## config.mk

```make
export PLATFORM = ihp-sg13g2
export DESIGN_NAME = mem_port_arbiter_flat
export DESIGN_NICKNAME = d
export VERILOG_FILES = /design/src/rtl/mem_port_arbiter_if.sv /design/src/rtl/mem_port_arbiter.sv /design/src/flat_wrapper.sv
export SDC_FILE = /design/constraint.sdc
export NUM_CORES = 1
export LEC_CHECK = 0
export ABC_AREA = 0
export BUFFER_PORTS_ARGS = -buffer_cell sg13g2_buf_1
export CORE_MARGIN = 35
export CORE_UTILIZATION = 40
export DETAILED_ROUTE_END_ITERATION = 8
export PLACE_DENSITY = 0.71
export SYNTH_ARGS = -nofsm -noshare
export SYNTH_HDL_FRONTEND = slang
export SYNTH_SLANG_ARGS = --single-unit
export TNS_END_PERCENT = 5
```

## constraint.sdc

```tcl
create_clock -name clk -period 1.2 [get_ports clk]
set_input_delay 0.06 -clock clk [delete_from_list [all_inputs] [get_ports clk]]
set_output_delay 0.06 -clock clk [all_outputs]
set_load 0.01 [all_outputs]
```

## src/rtl/mem_port_arbiter_if.sv

```systemverilog
// Bundle of both requester handshakes plus the single-port MEMORY connection.
// The arbiter takes the slave view; the requesters/memory side takes the master view.
interface mem_port_arbiter_if #(
  parameter int unsigned ADDR_LEN = 8,
  parameter int unsigned WORD_LEN = 8
);
  logic                req_a;
  logic                we_a;
  logic [ADDR_LEN-1:0] addr_a;
  logic [WORD_LEN-1:0] wdata_a;
  logic                gnt_a;
  logic                rvalid_a;
  logic [WORD_LEN-1:0] rdata_a;

  logic                req_b;
  logic                we_b;
  logic [ADDR_LEN-1:0] addr_b;
  logic [WORD_LEN-1:0] wdata_b;
  logic                gnt_b;
  logic                rvalid_b;
  logic [WORD_LEN-1:0] rdata_b;

  logic [ADDR_LEN-1:0] mem_addr;
  logic                mem_r_en;
  logic                mem_w_en;
  logic [WORD_LEN-1:0] mem_data_in;
  logic [WORD_LEN-1:0] mem_data_out;

  modport slave (
    input  req_a, we_a, addr_a, wdata_a,
    input  req_b, we_b, addr_b, wdata_b,
    input  mem_data_out,
    output gnt_a, rvalid_a, rdata_a,
    output gnt_b, rvalid_b, rdata_b,
    output mem_addr, mem_r_en, mem_w_en, mem_data_in
  );

  modport master (
    output req_a, we_a, addr_a, wdata_a,
    output req_b, we_b, addr_b, wdata_b,
    output mem_data_out,
    input  gnt_a, rvalid_a, rdata_a,
    input  gnt_b, rvalid_b, rdata_b,
    input  mem_addr, mem_r_en, mem_w_en, mem_data_in
  );
endinterface

```

## src/rtl/mem_port_arbiter.sv

```systemverilog
// Round-robin arbiter serialising two requesters onto one single-port synchronous memory.
// Every output is registered; a read returns data three cycles after its sampling edge.
module mem_port_arbiter #(
  parameter int unsigned ADDR_LEN = 8,
  parameter int unsigned WORD_LEN = 8
) (
  input logic              clk,
  input logic              rst,
  mem_port_arbiter_if.slave bus
);

  typedef enum logic [1:0] {StIdle, StIssue, StResp} state_e;

  state_e state_q, state_d;

  logic                we_q, we_d;
  logic                owner_b_q, owner_b_d;
  logic                last_b_q, last_b_d;
  logic                gnt_a_q, gnt_a_d;
  logic                gnt_b_q, gnt_b_d;
  logic                rvalid_a_q, rvalid_a_d;
  logic                rvalid_b_q, rvalid_b_d;
  logic [WORD_LEN-1:0] rdata_a_q, rdata_a_d;
  logic [WORD_LEN-1:0] rdata_b_q, rdata_b_d;
  logic [ADDR_LEN-1:0] mem_addr_q, mem_addr_d;
  logic [WORD_LEN-1:0] mem_data_in_q, mem_data_in_d;
  logic                mem_r_en_q, mem_r_en_d;
  logic                mem_w_en_q, mem_w_en_d;

  logic any_req;
  logic pick_a;

  assign any_req = bus.req_a | bus.req_b;
  // On a tie the requester that did not win last time goes first.
  assign pick_a  = bus.req_a & (~bus.req_b | last_b_q);

  always_ff @(posedge clk or posedge rst) begin
    if (rst) begin
      state_q <= StIdle;
    end else begin
      state_q <= state_d;
    end
  end

  always_comb begin
    state_d = state_q;
    unique case (state_q)
      StIdle:  if (any_req) state_d = StIssue;
      StIssue: state_d = we_q ? StIdle : StResp;
      StResp:  state_d = StIdle;
      default: state_d = StIdle;
    endcase
  end

  always_comb begin
    we_d          = we_q;
    owner_b_d     = owner_b_q;
    last_b_d      = last_b_q;
    gnt_a_d       = 1'b0;
    gnt_b_d       = 1'b0;
    rvalid_a_d    = 1'b0;
    rvalid_b_d    = 1'b0;
    rdata_a_d     = rdata_a_q;
    rdata_b_d     = rdata_b_q;
    mem_addr_d    = mem_addr_q;
    mem_data_in_d = mem_data_in_q;
    mem_r_en_d    = 1'b0;
    mem_w_en_d    = 1'b0;
    unique case (state_q)
      StIdle: begin
        if (any_req) begin
          owner_b_d     = ~pick_a;
          last_b_d      = ~pick_a;
          gnt_a_d       = pick_a;
          gnt_b_d       = ~pick_a;
          we_d          = pick_a ? bus.we_a    : bus.we_b;
          mem_addr_d    = pick_a ? bus.addr_a  : bus.addr_b;
          mem_data_in_d = pick_a ? bus.wdata_a : bus.wdata_b;
          mem_w_en_d    = we_d;
          mem_r_en_d    = ~we_d;
        end
      end
      StIssue: ;
      StResp: begin
        if (owner_b_q) begin
          rdata_b_d  = bus.mem_data_out;
          rvalid_b_d = 1'b1;
        end else begin
          rdata_a_d  = bus.mem_data_out;
          rvalid_a_d = 1'b1;
        end
      end
      default: ;
    endcase
  end

  // Last winner resets to B so that A takes the first tie.
  always_ff @(posedge clk or posedge rst) begin
    if (rst) begin
      we_q          <= 1'b0;
      owner_b_q     <= 1'b0;
      last_b_q      <= 1'b1;
      gnt_a_q       <= 1'b0;
      gnt_b_q       <= 1'b0;
      rvalid_a_q    <= 1'b0;
      rvalid_b_q    <= 1'b0;
      rdata_a_q     <= '0;
      rdata_b_q     <= '0;
      mem_addr_q    <= '0;
      mem_data_in_q <= '0;
      mem_r_en_q    <= 1'b0;
      mem_w_en_q    <= 1'b0;
    end else begin
      we_q          <= we_d;
      owner_b_q     <= owner_b_d;
      last_b_q      <= last_b_d;
      gnt_a_q       <= gnt_a_d;
      gnt_b_q       <= gnt_b_d;
      rvalid_a_q    <= rvalid_a_d;
      rvalid_b_q    <= rvalid_b_d;
      rdata_a_q     <= rdata_a_d;
      rdata_b_q     <= rdata_b_d;
      mem_addr_q    <= mem_addr_d;
      mem_data_in_q <= mem_data_in_d;
      mem_r_en_q    <= mem_r_en_d;
      mem_w_en_q    <= mem_w_en_d;
    end
  end

  assign bus.gnt_a       = gnt_a_q;
  assign bus.gnt_b       = gnt_b_q;
  assign bus.rvalid_a    = rvalid_a_q;
  assign bus.rvalid_b    = rvalid_b_q;
  assign bus.rdata_a     = rdata_a_q;
  assign bus.rdata_b     = rdata_b_q;
  assign bus.mem_addr    = mem_addr_q;
  assign bus.mem_data_in = mem_data_in_q;
  assign bus.mem_r_en    = mem_r_en_q;
  assign bus.mem_w_en    = mem_w_en_q;

endmodule

```

## src/flat_wrapper.sv

```systemverilog
// flat-port wrapper written by rule: the top's interface ports become plain ports
module mem_port_arbiter_flat 
#(
  parameter int unsigned ADDR_LEN = 8,
  parameter int unsigned WORD_LEN = 8
)
  (clk, rst, bus_req_a, bus_we_a, bus_addr_a, bus_wdata_a, bus_req_b, bus_we_b, bus_addr_b, bus_wdata_b, bus_mem_data_out, bus_gnt_a, bus_rvalid_a, bus_rdata_a, bus_gnt_b, bus_rvalid_b, bus_rdata_b, bus_mem_addr, bus_mem_r_en, bus_mem_w_en, bus_mem_data_in);
  mem_port_arbiter_if #(.ADDR_LEN(ADDR_LEN), .WORD_LEN(WORD_LEN)) bus_i ();
  input logic clk;
  input logic rst;
  input wire logic [$bits(bus_i.req_a)-1:0] bus_req_a;
  input wire logic [$bits(bus_i.we_a)-1:0] bus_we_a;
  input wire logic [$bits(bus_i.addr_a)-1:0] bus_addr_a;
  input wire logic [$bits(bus_i.wdata_a)-1:0] bus_wdata_a;
  input wire logic [$bits(bus_i.req_b)-1:0] bus_req_b;
  input wire logic [$bits(bus_i.we_b)-1:0] bus_we_b;
  input wire logic [$bits(bus_i.addr_b)-1:0] bus_addr_b;
  input wire logic [$bits(bus_i.wdata_b)-1:0] bus_wdata_b;
  input wire logic [$bits(bus_i.mem_data_out)-1:0] bus_mem_data_out;
  output wire logic [$bits(bus_i.gnt_a)-1:0] bus_gnt_a;
  output wire logic [$bits(bus_i.rvalid_a)-1:0] bus_rvalid_a;
  output wire logic [$bits(bus_i.rdata_a)-1:0] bus_rdata_a;
  output wire logic [$bits(bus_i.gnt_b)-1:0] bus_gnt_b;
  output wire logic [$bits(bus_i.rvalid_b)-1:0] bus_rvalid_b;
  output wire logic [$bits(bus_i.rdata_b)-1:0] bus_rdata_b;
  output wire logic [$bits(bus_i.mem_addr)-1:0] bus_mem_addr;
  output wire logic [$bits(bus_i.mem_r_en)-1:0] bus_mem_r_en;
  output wire logic [$bits(bus_i.mem_w_en)-1:0] bus_mem_w_en;
  output wire logic [$bits(bus_i.mem_data_in)-1:0] bus_mem_data_in;
  assign bus_i.req_a = bus_req_a;
  assign bus_i.we_a = bus_we_a;
  assign bus_i.addr_a = bus_addr_a;
  assign bus_i.wdata_a = bus_wdata_a;
  assign bus_i.req_b = bus_req_b;
  assign bus_i.we_b = bus_we_b;
  assign bus_i.addr_b = bus_addr_b;
  assign bus_i.wdata_b = bus_wdata_b;
  assign bus_i.mem_data_out = bus_mem_data_out;
  assign bus_gnt_a = bus_i.gnt_a;
  assign bus_rvalid_a = bus_i.rvalid_a;
  assign bus_rdata_a = bus_i.rdata_a;
  assign bus_gnt_b = bus_i.gnt_b;
  assign bus_rvalid_b = bus_i.rvalid_b;
  assign bus_rdata_b = bus_i.rdata_b;
  assign bus_mem_addr = bus_i.mem_addr;
  assign bus_mem_r_en = bus_i.mem_r_en;
  assign bus_mem_w_en = bus_i.mem_w_en;
  assign bus_mem_data_in = bus_i.mem_data_in;
  mem_port_arbiter #(.ADDR_LEN(ADDR_LEN), .WORD_LEN(WORD_LEN)) u_core (.clk(clk), .rst(rst), .bus(bus_i));
endmodule
```

==> results.md, run 1 <==
- The number of antenna violations at the first check in global routing was 0.
- At the worst endpoint, the required time is 1.31 ns.
- The number of buffers inserted during clock tree synthesis is 9.
- The synthesis warning total is 1.
- The worst setup path is of the reg2reg kind.
- The worst setup path startpoint is u_core.last_b_q.
- The number of cells on the worst hold path is 3.
- Timing would allow up to 970.9 MHz.
- The number of failing setup endpoints in the final timing report is 0.
- Net switching is around 27% of the power.
- The worst hold path begins at bus_addr_a[6].
- After synthesis the netlist holds a flip-flop and latch count of 43.
- The max-fanout violation count is 0.
- The number of antenna diodes in the final layout is 0.
- The maximum resistive drop on vdd is around 7.7 mV.
- The half-perimeter wire length of the detailed placement result is between 7000 and 8000 microns.
- Setup repair after global routing left no endpoint under its margin.
- After routing, the total negative slack on setup checks comes to 0 ns.
- The max-slew violation count was 0.
- The count of buffers inserted at the top-level ports is 83.
- For this design the static power due to leakage is 284.3 nW.
- The most common flop cell mapped by yosys is sg13g2_dfrbpq_1.
- The clock tree synthesis step divided the H-tree into 3 levels.
- The average wire length per cell after detail routing is 33.28 microns.
- In this run the biggest area consumer among cell types represents 59.17% of the synthesized area.
- Global routing finished with a remaining overflow of 0.
- A synthesized cell averages 21.32 sq um.
- The endpoint kind of the worst setup timing path is a flop.
- The final wirelength is roughly 9200 microns.
- The run finished with clean final reports.
- The Metal2 layer wirelength in the final routing is 4437 microns.
- The count of filler cells inserted in the layout is between 400 and 500.
- The layout overhead on the synthesized area is 20.29%.
- The first TritonRoute pass finished after 4 iterations.
- Hold timing on the final database bottoms out at a slack of 0.01593 ns.
- In this run the critical register-to-register path is launched from u_core.last_b_q.
- Sequential cells account for between 50% and 60% of the total power.
- The areal power density over the cells is about 1200 nW/um^2.
- Summed over all nets, the switching power comes to roughly 1.4 mW.
- The worst register-to-register path ends at u_core.bus.mem_addr[4].
- The count of nets after finishing is about 320.
- The final RePlAce weighted congestion is 0.5632.
- The ratio of routed vias to standard cells is 6.033.
- For this configuration, the core starts out at a cell density of 41.71%.
- At the worst endpoint, the arrival time is 1.14 ns.
- The path with the worst hold slack has its endpoint at u_core.bus.mem_addr[6].
- For the worst-skew pair, the clock arrives at the later sink with an insertion delay of 0.23 ns.
- The maximum clock insertion buffer count is 2.
- The proportion of power drawn by combinational gates is 29.4%.
- The total die area is 27010 sq um.
- Yosys attributes the largest share of cell area to sg13g2_dfrbpq_1 59%, sg13g2_nand4_1 9.8%, sg13g2_mux2_1 8.2%.
- The cell count of the worst reg-to-reg path is 5.
- Cell internal power was estimated by the tool at 3.789 mW.
- The routed layout has 1665 vias.
- The tool flagged a number of max-cap violations equal to 0.
- For this floorplan the total number of well-tap instances is 0.
- The final-report hold violation count is 0.
- In the detailed route, the total length drawn on Metal4 is between 150 and 200 microns.
- 84 I/O pins were placed.
- From left edge to right edge, the die measures 164.3 microns.
- Of the total power, the clock network draws 11.7%.
- The cell sitting at the root of the clock tree is a sg13g2_buf_4.
- TritonCTS built the clock tree.
- Hold repair after CTS inserted 0 buffers.
- The core area is 8535 sq um.
- The reg-to-reg setup timing slack is 0.17 ns.
- The routed design uses 4554 microns of Metal3 wire.
- The startpoint type of the worst setup path is a flop.
- The number of global-route vias before repair is 1756.
- The global-route usage over all layers is under 10%.
- Counting distinct cell types in the post-synthesis netlist gives 25.
- The maximum fanout along the worst path is 8.
- The worst path uses 85.83% of the clock period.
- The number of gates resized after CTS is 0.
- The first-pass GRT wire length is around 13000 microns.
- The worst pin sits at a relative slew slack of between 90 and 100%.
- The largest net degree at the start of global routing is 9.
- In this run, the number of DRC markers left after iteration 0 of detailed routing was 97.
- In the final layout, the share of cells above drive strength 1 is under 10%.
- The sequential area share after synthesis is 59.17%.
- The setup clock skew after layout is 0.005807 ns.
- In this run the worst hold path is classified as in2reg.
- The core utilization of the finished layout is between 50% and 60%.
- For this design, the sink count on the clock tree is between 40 and 50.
- The post-synthesis cell type with the largest combined area is sg13g2_dfrbpq_1.
- The clock-pin slew of the registers on the worst-case setup and hold paths is 0.05 ns.
- The floorplan die height is 164.3 microns.
- The floorplan has 24 rows.
- The total standard cell area after synthesis is around 3600 sq um.
- The minimum period implied by the final worst setup slack is 1.030 ns.
- The pin slew with the least headroom to its limit is between 0.2 and 0.25 ns.
- Buffers added to address setup during post-CTS repair amount to 0.
- The DRC violations left is 0.
- The instance count of the mapped netlist is 167.
- Once detail routing completed, the nets flagged for antenna violations numbered 0.
- The net count after synthesis is 213.
[cell type report]
| class | count | area [sq um] | share of cell area [%] |
|---|---|---|---|
| Sequential cell | 43 | 2107 | 49.19 |
| Multi-Input combinational cell | 102 | 1168 | 27.29 |
| Timing Repair Buffer | 110 | 811.0 | 18.94 |
| Clock buffer | 9 | 130.6 | 3.051 |
| Inverter | 7 | 38.10 | 0.8898 |
| Clock inverter | 5 | 27.22 | 0.6356 |
[cell families after synthesis]
kind of cell	share of synthesized area, %
AND/OR/NAND/NOR	18.65
flip-flops	59.17
AO/OA/AOI/OAI	6.013
multiplexers	8.155
buffers and inverters	8.002
[cell usage after synthesis (2+ instances only)]
cell type,n
sg13g2_nand2_1,2
sg13g2_inv_1,7
sg13g2_nor2b_2,2
sg13g2_o21ai_1,17
sg13g2_dfrbpq_1,43
sg13g2_nor2_2,2
sg13g2_buf_8,6
sg13g2_buf_4,5
sg13g2_and2_1,3
sg13g2_buf_2,2
sg13g2_buf_1,2
sg13g2_a21o_1,2
sg13g2_mux2_1,16
sg13g2_nand4_1,32
sg13g2_nand3_1,16
[layer usage]
layer   track usage, %  share of wire (%)
Metal5               0              0.076
Metal2           10.97                 48
Metal3           7.866                 50
Metal4          0.1501                2.0
[power groups by stage]
stage | Sequential (mW) | Clock (mW) | Combinational [mW]
finish | 3.07 | 0.609 | 1.53
global route | 3.12 | 0.687 | 1.70
CTS | 3.08 | 0.629 | 1.58
detailed placement | 3.11 | 0 | 1.56
global placement | 3.08 | 0 | 1.53
floorplan | 3.18 | 0 | 0.981
[worst max-delay path: stages (launching register included)]
cell             delay, ns
sg13g2_dfrbpq_1       0.21
sg13g2_nand2b_1       0.11
sg13g2_buf_2          0.14
sg13g2_buf_1          0.19
sg13g2_nand4_1        0.19
sg13g2_nand3_1        0.07
[sequential cells by signal, indices dropped and copies added, names as in the netlist]
register and cells:
u_core.bus.rvalid_b 1, u_core.bus.rdata_a 8, u_core.bus.mem_data_in 8, u_core.bus.gnt_b 1, u_core.last_b_q 1, u_core.bus.mem_addr 8
u_core.owner_b_q 1, u_core.bus.rvalid_a 1, u_core.we_q 1, u_core.bus.mem_w_en 1, u_core.state_q 2, u_core.bus.mem_r_en 1
u_core.bus.gnt_a 1, u_core.bus.rdata_b 8
[stage by stage]
| stage | setup WS [ns] | power (mW) | instance area, sq um | cells |
|---|---|---|---|---|
| 2_1_floorplan | 0.1822 | 4.160 | 3560 | 167 |
| 3_3_place_gp | 0.2207 | 4.607 | 4124 | 262 |
| 3_5_place_dp | 0.1966 | 4.668 | 4124 | 262 |
| 4_1_cts | 0.1872 | 5.285 | 4282 | 276 |
| 5_1_grt | 0.08594 | 5.505 | 4282 | 276 |
| 6_report | 0.1701 | 5.208 | 4282 | 276 |
[cell usage in the layout, fill, tap and decap left out, drive strengths merged]
cell and instances:
a22oi 1, nand2b 2, dfrbpq 43, inv 12, nor3 2, and2 3
and3 1, a21oi 1, nand4 32, nand2 3, mux2 16, nor2b 2
nor2 2, a221oi 1, buf 119, nand3 16, or2 1, o21ai 17
a21o 2
[worst max-delay path by stage]
stage | endpoint | cells after the start
floorplan | u_core.bus.gnt_a | 1
global route | u_core.bus.mem_addr[4] | 5
finish | u_core.bus.mem_addr[4] | 5
CTS | u_core.bus.mem_addr[4] | 5
detailed placement | u_core.bus.mem_addr[4] | 5
global placement | u_core.bus.rdata_a[1] | 4
Note: power is estimated with default switching activity, not from simulation.
==> run 2: changes to the inputs <==
--- a/config.mk
+++ b/config.mk
@@ -7,10 +7,13 @@
 export LEC_CHECK = 0
 export ABC_AREA = 0
 export BUFFER_PORTS_ARGS = -buffer_cell sg13g2_buf_1
+export CORE_ASPECT_RATIO = 0.8
 export CORE_MARGIN = 35
 export CORE_UTILIZATION = 40
+export CTS_BUF_LIST = sg13g2_buf_8 sg13g2_buf_16
 export DETAILED_ROUTE_END_ITERATION = 8
 export PLACE_DENSITY = 0.71
+export REMOVE_ABC_BUFFERS = 1
 export SYNTH_ARGS = -nofsm -noshare
 export SYNTH_HDL_FRONTEND = slang
 export SYNTH_SLANG_ARGS = --single-unit
==> run 2 against run 1 <==
Critical path depth is the same. Largest power group unchanged. Count of clock-buffer cells in the layout unchanged. Critical path type unchanged. Register-to-register slack hardly changed.
==> results.md, run 2 (same netlist as run 1, synthesis figures left out) <==
- The clock insertion delay at the later pin of the skew report is 0.17 ns (-0.06 ns).
- The number of violations of the max-capacitance limit is 0 (unchanged).
- The maximum fanout along the worst path was 8 (unchanged).
- The overall power is 5.550 mW (+6.6%).
- The residual overflow from global routing is 0 (unchanged).
- The min-delay analysis places its worst path in the category in2reg.
- The number of antenna violations at the first check in global routing was 0 (unchanged).
- In this run the critical register-to-register path is captured at u_core.bus.mem_data_in[3].
- The max-fanout violation count is 0 (unchanged).
- The startpoint type of the worst setup path is a flop.
- For hold timing, the worst endpoint is u_core.bus.mem_data_in[4].
- The share of final-layout standard cells stronger than drive strength 1 was 7.581% (+0.33 points).
- The max-slew violation count was 0 (unchanged).
- The sum of negative setup slack came to 0 ns (unchanged).
- The total clock sinks is 43 (unchanged).
- The clock-pin slew of the registers on the worst-case setup and hold paths came to 0.03 ns (-0.02 ns).
- The flow ran to the end, and the final reports show no timing, DRC or antenna violations.
- The part of the total power dissipated in sequential elements is 55.6% (-3.3 points).
- The ratio of routed vias to standard cells came to 6.036 (about the same).
- The remaining antenna violation count is 0 (unchanged).
- The startpoint of the most critical hold path is bus_wdata_a[4].
- The number of buffers inserted during clock tree synthesis is 9 (unchanged).
- The Metal2 layer wirelength in the final routing is 5689 microns (+28%).
- The half-perimeter wire length of the detailed placement result is 7942 microns (+1.9%).
- The DRC violations left is 0 (unchanged).
- The Metal3 routed wirelength came to 3550 microns (-22%).
- The number of global-route vias before repair came to 1761 (+0.28%).
- The setup clock skew after layout is 0.001986 ns (-0.003821 ns).
- The tap cell count is 0 (unchanged).
- The number of cells on the worst hold path is 3 (unchanged).
- Setup repair after global routing left no endpoint under its margin.
- In this run the critical register-to-register path is launched from u_core.state_q[0].
- The reg-to-reg setup timing slack came to 0.18 ns (about the same).
- The cell count of the worst reg-to-reg path is 5 (unchanged).
- The largest net degree at the start of global routing is 9 (unchanged).
- The pin slew with the least headroom to its limit came to 0.2282 ns (+0.01532 ns).
- The count of nets after finishing is 320 (+0.31%).
- The clock network fraction of total power came to 16.7% (+5.0 points).
- The number of gates resized after CTS is 0 (unchanged).
- The core utilization of the finished layout was 52.34% (+2.2 points).
- The maximum resistive drop on vdd is 10.37 mV (+35%).
- The data required time of the critical path came to 1.25 ns (-0.06 ns).
- The worst slack at placement came to 0.2101 ns (+0.01356 ns).
- The global-route usage over all layers is 4.713% (+0.049 points).
- The data arrival time of the critical path is 1.06 ns (-0.08 ns).
- The final wirelength is 9340 microns (+1.7%).
- The critical path in this run is classified as reg2reg.
- The minimum period implied by the final worst setup slack is 1.016 ns (-0.01389 ns).
- The number of hold buffers added after cts is 0 (unchanged).
- The static leakage came to 269.8 nW (-5.1%).
- The final-report hold violation count is 0 (unchanged).
- The floorplan die height is 154.4 microns (-6.1%).
- The headroom to the max-slew limit came to 90.90% (-0.61 points).
- The upper clock frequency limit is 984.2 MHz (+1.4%).
- The placement row count is 21 (-13%).
- The maximum clock insertion buffer count is 2 (unchanged).
- The first-pass GRT wire length was 13820 microns (+4.5%).
- The library cell used most frequently in the layout, excluding fill and tap cells, is sg13g2_buf_1.
- The clock tree from TritonCTS is done.
- The final worst slack is 0.1840 ns (+0.01389 ns).
- The proportion of power drawn by combinational gates is 27.7% (-1.7 points).
- The die outline width is 175.5 microns (+6.8%).
- The post-CTS setup buffer count came to 0 (unchanged).
- The number of failing setup endpoints in the final timing report is 0 (unchanged).
- The net switching share of the total power is 26.51% (-0.73 points).
- The number of ports placed on the die boundary is 84 (unchanged).
- The net switching power was 1.472 mW (+3.7%).
- The post-route fraction of the period consumed by the critical path is 84.67% (-1.2 points).
- The DRC violation total after the first TritonRoute iteration came to 167 (+72%).
- The endpoint kind of the worst setup timing path is a flop.
- The routed wire length on Metal4 is 100 microns (-46%).
- The areal power density over the cells is 1271 nW/um^2 (+4.5%).
- The count of filler cells inserted in the layout is 483 (-2.8%).
- The total via count after detailed routing was 1672 (+0.42%).
- The layout overhead on the synthesized area is 22.68%.
- The maximum level of the CTS H-tree was 3 (unchanged).
- CTS placed an instance of sg13g2_buf_8 at the clock tree root.
- The total die area is 27090 sq um (+0.31%).
- The count of buffers inserted at the top-level ports is 83 (unchanged).
- The average wire length per cell after detail routing was 33.72 microns (+1.3%).
- The final RePlAce weighted congestion is 0.5300 (-5.9%).
- The top metal layer carrying routed signals is Metal4.
- The internal power summed over all cells came to 4.078 mW (+7.6%).
- The number of antenna cells inserted is 0 (unchanged).
- The core area is 8344 sq um (-2.2%).
- The number of search-and-repair iterations in the first detailed-routing pass is 4 (unchanged).
- The initial core utilization is 42.66% (+0.95 points).
- In the layout the commonest cells are 106 x sg13g2_buf_1, 43 x sg13g2_dfrbpq_1, 32 x sg13g2_nand4_1, 17 x sg13g2_o21ai_1.
run 2: power by group through the flow:
stage	clock [mW]	combinational [mW]	sequential, mW
2_1_floorplan	0	0.709	3.18
6_report	0.927	1.54	3.08
5_1_grt	0.991	1.73	3.13
4_1_cts	0.943	1.58	3.09
3_5_place_dp	0	1.58	3.10
3_3_place_gp	0	1.54	3.08
run 2: how the worst max path moves through the flow:
| stage | startpoint | endpoint | slack, ns | depth (start not counted) |
|---|---|---|---|---|
| final | u_core.state_q[0] | u_core.bus.mem_data_in[3] | 0.18 | 5 |
| after global routing | u_core.state_q[0] | u_core.bus.mem_data_in[0] | 0.10 | 5 |
| after CTS | u_core.state_q[0] | u_core.bus.mem_data_in[3] | 0.19 | 5 |
| after detailed placement | u_core.state_q[0] | u_core.bus.mem_data_in[3] | 0.21 | 5 |
| after global placement | u_core.state_q[0] | u_core.bus.mem_data_in[1] | 0.27 | 5 |
| after floorplan | rst | u_core.bus.gnt_a | 0.18 | 1 |
run 2: area by class of cell:
cell class,instances,area (sq um),area share [%]
flip-flops and latches,43,2107,48.23
multi-input cells,102,1168,26.76
repair buffers,111,814.7,18.65
clock buffers,9,212.3,4.861
inverters,7,38.10,0.8725
clock inverters,5,27.22,0.6232
run 2: stage by stage:
stage	area (sq um)	hold slack [ns]	std cells
finish	4367	0.08079	277
global route	4367	0.07602	277
CTS	4367	0.07518	277
detailed placement	4128	0.2574	263
global placement	4128	0.2508	263
floorplan	3313	0.1593	152
run 2: per-layer routing:
metal,global-route usage [%],up-vias
Metal1,-,871
Metal5,0,-
Metal3,6.643,30
Metal4,0,0
Metal2,12.89,771
run 2: worst max-delay path, stage by stage (launching register included):
cell	delay [ns]
sg13g2_dfrbpq_1	0.21
sg13g2_nor2_2	0.11
sg13g2_buf_1	0.16
sg13g2_buf_1	0.19
sg13g2_nand4_1	0.15
sg13g2_nand3_1	0.07
==> run 3: changes to the inputs <==
--- a/config.mk
+++ b/config.mk
@@ -5,14 +5,14 @@
 export SDC_FILE = /design/constraint.sdc
 export NUM_CORES = 1
 export LEC_CHECK = 0
-export ABC_AREA = 0
+export ABC_AREA = 1
 export BUFFER_PORTS_ARGS = -buffer_cell sg13g2_buf_1
 export CORE_ASPECT_RATIO = 0.8
 export CORE_MARGIN = 35
 export CORE_UTILIZATION = 40
 export CTS_BUF_LIST = sg13g2_buf_8 sg13g2_buf_16
 export DETAILED_ROUTE_END_ITERATION = 8
-export PLACE_DENSITY = 0.71
+export PLACE_DENSITY = 0.73
 export REMOVE_ABC_BUFFERS = 1
 export SYNTH_ARGS = -nofsm -noshare
 export SYNTH_HDL_FRONTEND = slang
==> constraint.sdc (replaced) <==
create_clock -name clk -period 0.9 [get_ports clk]
set_input_delay 0.045 -clock clk [delete_from_list [all_inputs] [get_ports clk]]
set_output_delay 0.045 -clock clk [all_outputs]
set_load 0.01 [all_outputs]
==> run 3 against run 2 <==
Critical path depth grew 2. First-iteration DRC count shrank 49%. Register-to-register slack lost 0.12 ns. Highest routed layer unchanged.
==> results.md, run 3 <==
- Walking the worst path, the cells encountered are inv_1 -> nand2_1 -> nor2_2 -> buf_8 -> buf_2 -> nand3_1 -> nand2_1.
- The worst setup path is of the reg2reg kind.
- Setup repair after global routing could not meet its margin everywhere.
- The upper clock frequency limit came to 1201 MHz (+22%).
- The proportion of power drawn by combinational gates was 26.9% (-0.8 points).
- The die outline width is 175.2 microns (-0.15%).
- The leading cell type in the layout, fill and taps excluded is sg13g2_buf_1.
- The setup clock skew after layout is 0.003669 ns (+0.001683 ns).
- The share of final-layout standard cells stronger than drive strength 1 is 9.552% (+2.0 points).
- The max-fanout violation count came to 0 (unchanged).
- The total clock sinks is 43 (unchanged).
- The maximum resistive drop on vdd came to 10.73 mV (+3.5%).
- The number of search-and-repair iterations in the first detailed-routing pass is 4 (unchanged).
- The maximum level of the CTS H-tree is 3 (unchanged).
- The flip-flop and latch count after synthesis came to 43 (unchanged).
- The floorplan die height was 154.2 microns (-0.14%).
- The DRC violation total after the first TritonRoute iteration is 86 (-49%).
- The total via count after detailed routing was 1690 (+1.1%).
- The headroom to the max-slew limit is 92.10% (+1.2 points).
- The ratio of routed vias to standard cells is 5.045 (-16%).
- The tightest min-delay check is of the in2reg type.
- The final-report hold violation count came to 0 (unchanged).
- The pin slew with the least headroom to its limit was 0.1982 ns (-0.03006 ns).
- The part of the total power dissipated in sequential elements came to 56.0% (+0.4 points).
- The average wire length per cell after detail routing is 26.52 microns (-21%).
- The sequential area share after synthesis is 59.48% (+0.30 points).
- The highest cell delay on the worst timing path is 0.18 ns (-0.03 ns).
- The count of buffers inserted at the top-level ports is 83 (unchanged).
- The total die area is 27010 sq um (-0.29%).
- In the layout the commonest cells are 94 x sg13g2_buf_1, 58 x sg13g2_nand2_1, 43 x sg13g2_dfrbpq_1, 38 x sg13g2_inv_1, 32 x sg13g2_nand3_1.
- The storage element area is 2107 sq um (unchanged).
- The number of global-route vias before repair is 1890 (+7.3%).
- The global-route usage over all layers was 4.485% (-0.23 points).
- The flow ran to the end, and the final reports show no timing, DRC or antenna violations.
- The count of nets after finishing is 378 (+18%).
- The most common cell in the synthesized netlist is sg13g2_nand2_1.
- The max-slew violation count was 0 (unchanged).
- The post-route fraction of the period consumed by the critical path came to 92.55% (+7.9 points).
- The DRC violations left is 0 (unchanged).
- The cell area after layout is 4578 sq um (+4.8%).
- The data arrival time of the critical path is 0.89 ns (-0.17 ns).
- The placement row count is 21 (unchanged).
- The maximum clock insertion buffer count is 2 (unchanged).
- The distinct cell type count of the synthesized netlist came to 16 (-36%).
- The cell area after placement is 4331 sq um (+4.9%).
- The cell count of the worst reg-to-reg path is 7 (+2).
- The synthesis warning total is 1 (unchanged).
- The library cell used as clock root buffer is sg13g2_buf_8.
- The total standard cell area after synthesis is 3542 sq um (-0.51%).
- The number of violations of the max-capacitance limit is 0 (unchanged).
- The areal power density over the cells was 1601 nW/um^2 (+26%).
- The data required time of the critical path is 0.96 ns (-0.29 ns).
- Among all flip-flop cells after synthesis, the most frequent one is sg13g2_dfrbpq_1.
- The final wirelength is 8884 microns (-4.9%).
- The initial core utilization is 42.44% (-0.22 points).
- The half-perimeter wire length of the detailed placement result is 7502 microns (-5.5%).
- The number of hold buffers added after cts is 0 (unchanged).
- The core area was 8344 sq um (unchanged).
- The worst-case hold path end point is u_core.bus.rdata_b[7].
- The post-CTS setup buffer count is 0 (unchanged).
- The clock network fraction of total power is 17.1% (+0.4 points).
- The number of antenna cells inserted is 0 (unchanged).
- The multi-input combinational cell area is 1107 sq um (-5.3%).
- The maximum fanout along the worst path came to 7 (-1).
- The clock insertion delay at the later pin of the skew report came to 0.17 ns (about the same).
- The final RePlAce weighted congestion was 0.5257 (-0.81%).
- In this design, the largest share of critical-path delay is due to simple AND/OR/NAND/NOR gates.
- The number of buffer and inverter stages on the critical path is 3 (+1).
- The clock-pin slew of the registers on the worst-case setup and hold paths is 0.03 ns (about the same).
- The endpoint identified for the worst register-to-register timing path is u_core.bus.mem_addr[4].
- The post-synthesis cell type with the largest combined area is sg13g2_dfrbpq_1.
- The core utilization of the finished layout is 54.86% (+2.5 points).
- The minimum period implied by the final worst setup slack is 0.8329 ns (-0.1831 ns).
- The final cell count without fillers is 335 (+21%).
- The count of filler cells inserted in the layout is 488 (+1.0%).
- The number of antenna violations at the first check in global routing was 0 (unchanged).
- The first-pass GRT wire length is 13150 microns (-4.8%).
- The instance count of the mapped netlist is 219 (+31%).
- The mean area per synthesized cell was 16.17 sq um (-24%).
- The top cell type's share of synthesized area is 59.48% (+0.30 points).
- Sorting the synthesized cells by area gives the leading types as sg13g2_dfrbpq_1 59%, sg13g2_nand2_1 12%, sg13g2_nand3_1 8.2%.
- The net switching power is 1.920 mW (+30%).
- The worst setup path is launched from a flop.
- TritonCTS built the clock tree.
- The number of cells on the worst hold path is 3 (unchanged).
- The startpoint identified for the worst register-to-register timing path is u_core.state_q[1].
- The residual overflow from global routing was 0 (unchanged).
- The number of failing setup endpoints in the final timing report is 0 (unchanged).
- The number of ports placed on the die boundary is 84 (unchanged).
- The reg-to-reg setup timing slack is 0.07 ns (-0.12 ns).
- The largest net degree at the start of global routing is 9 (unchanged).
- The static leakage was 258.6 nW (-4.2%).
- The net switching share of the total power is 26.20% (-0.31 points).
- The slowest stage of the critical path is the sg13g2_dfrbpq_1 cell.
- The startpoint of the most critical hold path is bus_mem_data_out[7].
- The cell count after placement was 321 (+22%).
- The internal power summed over all cells is 5.407 mW (+33%).
- After synthesis, the most frequently instantiated cells are 58 x sg13g2_nand2_1, 43 x sg13g2_dfrbpq_1, 33 x sg13g2_inv_1.
- The tap cell count was 0 (unchanged).
- The worst setup path is captured at a flop.
- The number of gates resized after CTS is 0 (unchanged).
- The remaining antenna violation count is 0 (unchanged).
- Relative to the synthesized area, the layout overhead comes to 29.25%.
- By instance count, the cell type seen most on the critical path is sg13g2_nand2_1.
- The number of buffers inserted during clock tree synthesis was 9 (unchanged).
[run 3: changes by cell type after synthesis, moves of 2 or more]
cell / previous run / this run
sg13g2_a21o_1: 2 / 0
sg13g2_and2_1: 3 / 0
sg13g2_buf_4: 5 / 3
sg13g2_buf_8: 6 / 3
sg13g2_inv_1: 7 / 33
sg13g2_mux2_1: 16 / 0
sg13g2_nand2_1: 2 / 58
sg13g2_nand2_2: 1 / 4
sg13g2_nand2b_1: 1 / 16
sg13g2_nand3_1: 16 / 32
sg13g2_nand4_1: 32 / 0
sg13g2_nor2_1: 0 / 2
sg13g2_nor2b_2: 2 / 0
[run 3: stage by stage]
step	TNS, ns	hold WS (ns)	setup slack, ns	power (mW)
final	0	0.06116	0.06706	7.328
after global routing	-0.04057	0.05619	-0.008505	7.758
after CTS	0	0.05592	0.03611	7.427
after detailed placement	0	0.2390	0.04576	6.162
after global placement	0	0.2404	0.07145	6.113
after floorplan	-4.419	0.1695	-0.1028	5.074
[run 3: worst max-delay path by stage]
stage	endpoint	depth (start not counted)	from	slack, ns
floorplan	u_core.bus.gnt_a	1	rst	-0.10
global placement	u_core.last_b_q	7	bus_req_a	0.07
detailed placement	u_core.bus.rdata_a[0]	6	u_core.state_q[1]	0.05
CTS	u_core.bus.rdata_a[6]	5	u_core.state_q[1]	0.04
global route	u_core.bus.rdata_a[3]	5	u_core.state_q[1]	-0.009
finish	u_core.bus.mem_addr[4]	7	u_core.state_q[1]	0.07
[run 3: power by group through the flow]
| stage | sequential [mW] | combinational (mW) | clock [mW] |
|---|---|---|---|
| 2_1_floorplan | 4.25 | 0.820 | 0 |
| 3_3_place_gp | 4.12 | 1.99 | 0 |
| 3_5_place_dp | 4.13 | 2.03 | 0 |
| 4_1_cts | 4.12 | 2.04 | 1.27 |
| 5_1_grt | 4.18 | 2.25 | 1.33 |
| 6_report | 4.11 | 1.97 | 1.25 |
[run 3: cell type report]
type,instances,area share (%)
Clock buffer,9,4.637
Clock inverter,5,0.5945
Inverter,34,4.162
Multi-Input combinational cell,133,24.18
Sequential cell,43,46.02
Timing Repair Buffer,111,20.41
[run 3: cells by family after synthesis]
group,Yosys count,synth area share [%]
AO/OA/AOI/OAI,19,4.867
buffers and inverters,43,9.273
flip-flops,43,59.48
AND/OR/NAND/NOR,114,26.38
[run 3: tightest hold or removal path, delay by kind of cell]
kind,cells,cell delay (ns)
buffers and inverters,2,0.09
AO/OA/AOI/OAI,1,0.06
[run 3: routing by layer]
| layer | vias to the layer above | share of wire, % | global-route usage (%) | routed length [microns] |
|---|---|---|---|---|
| Metal5 | - | 0 | 0 | 0 |
| Metal1 | 943 | - | - | - |
| Metal2 | 733 | 56 | 11.23 | 4977 |
| Metal4 | 0 | 0.48 | 0 | 43 |
| Metal3 | 14 | 43 | 7.135 | 3863 |
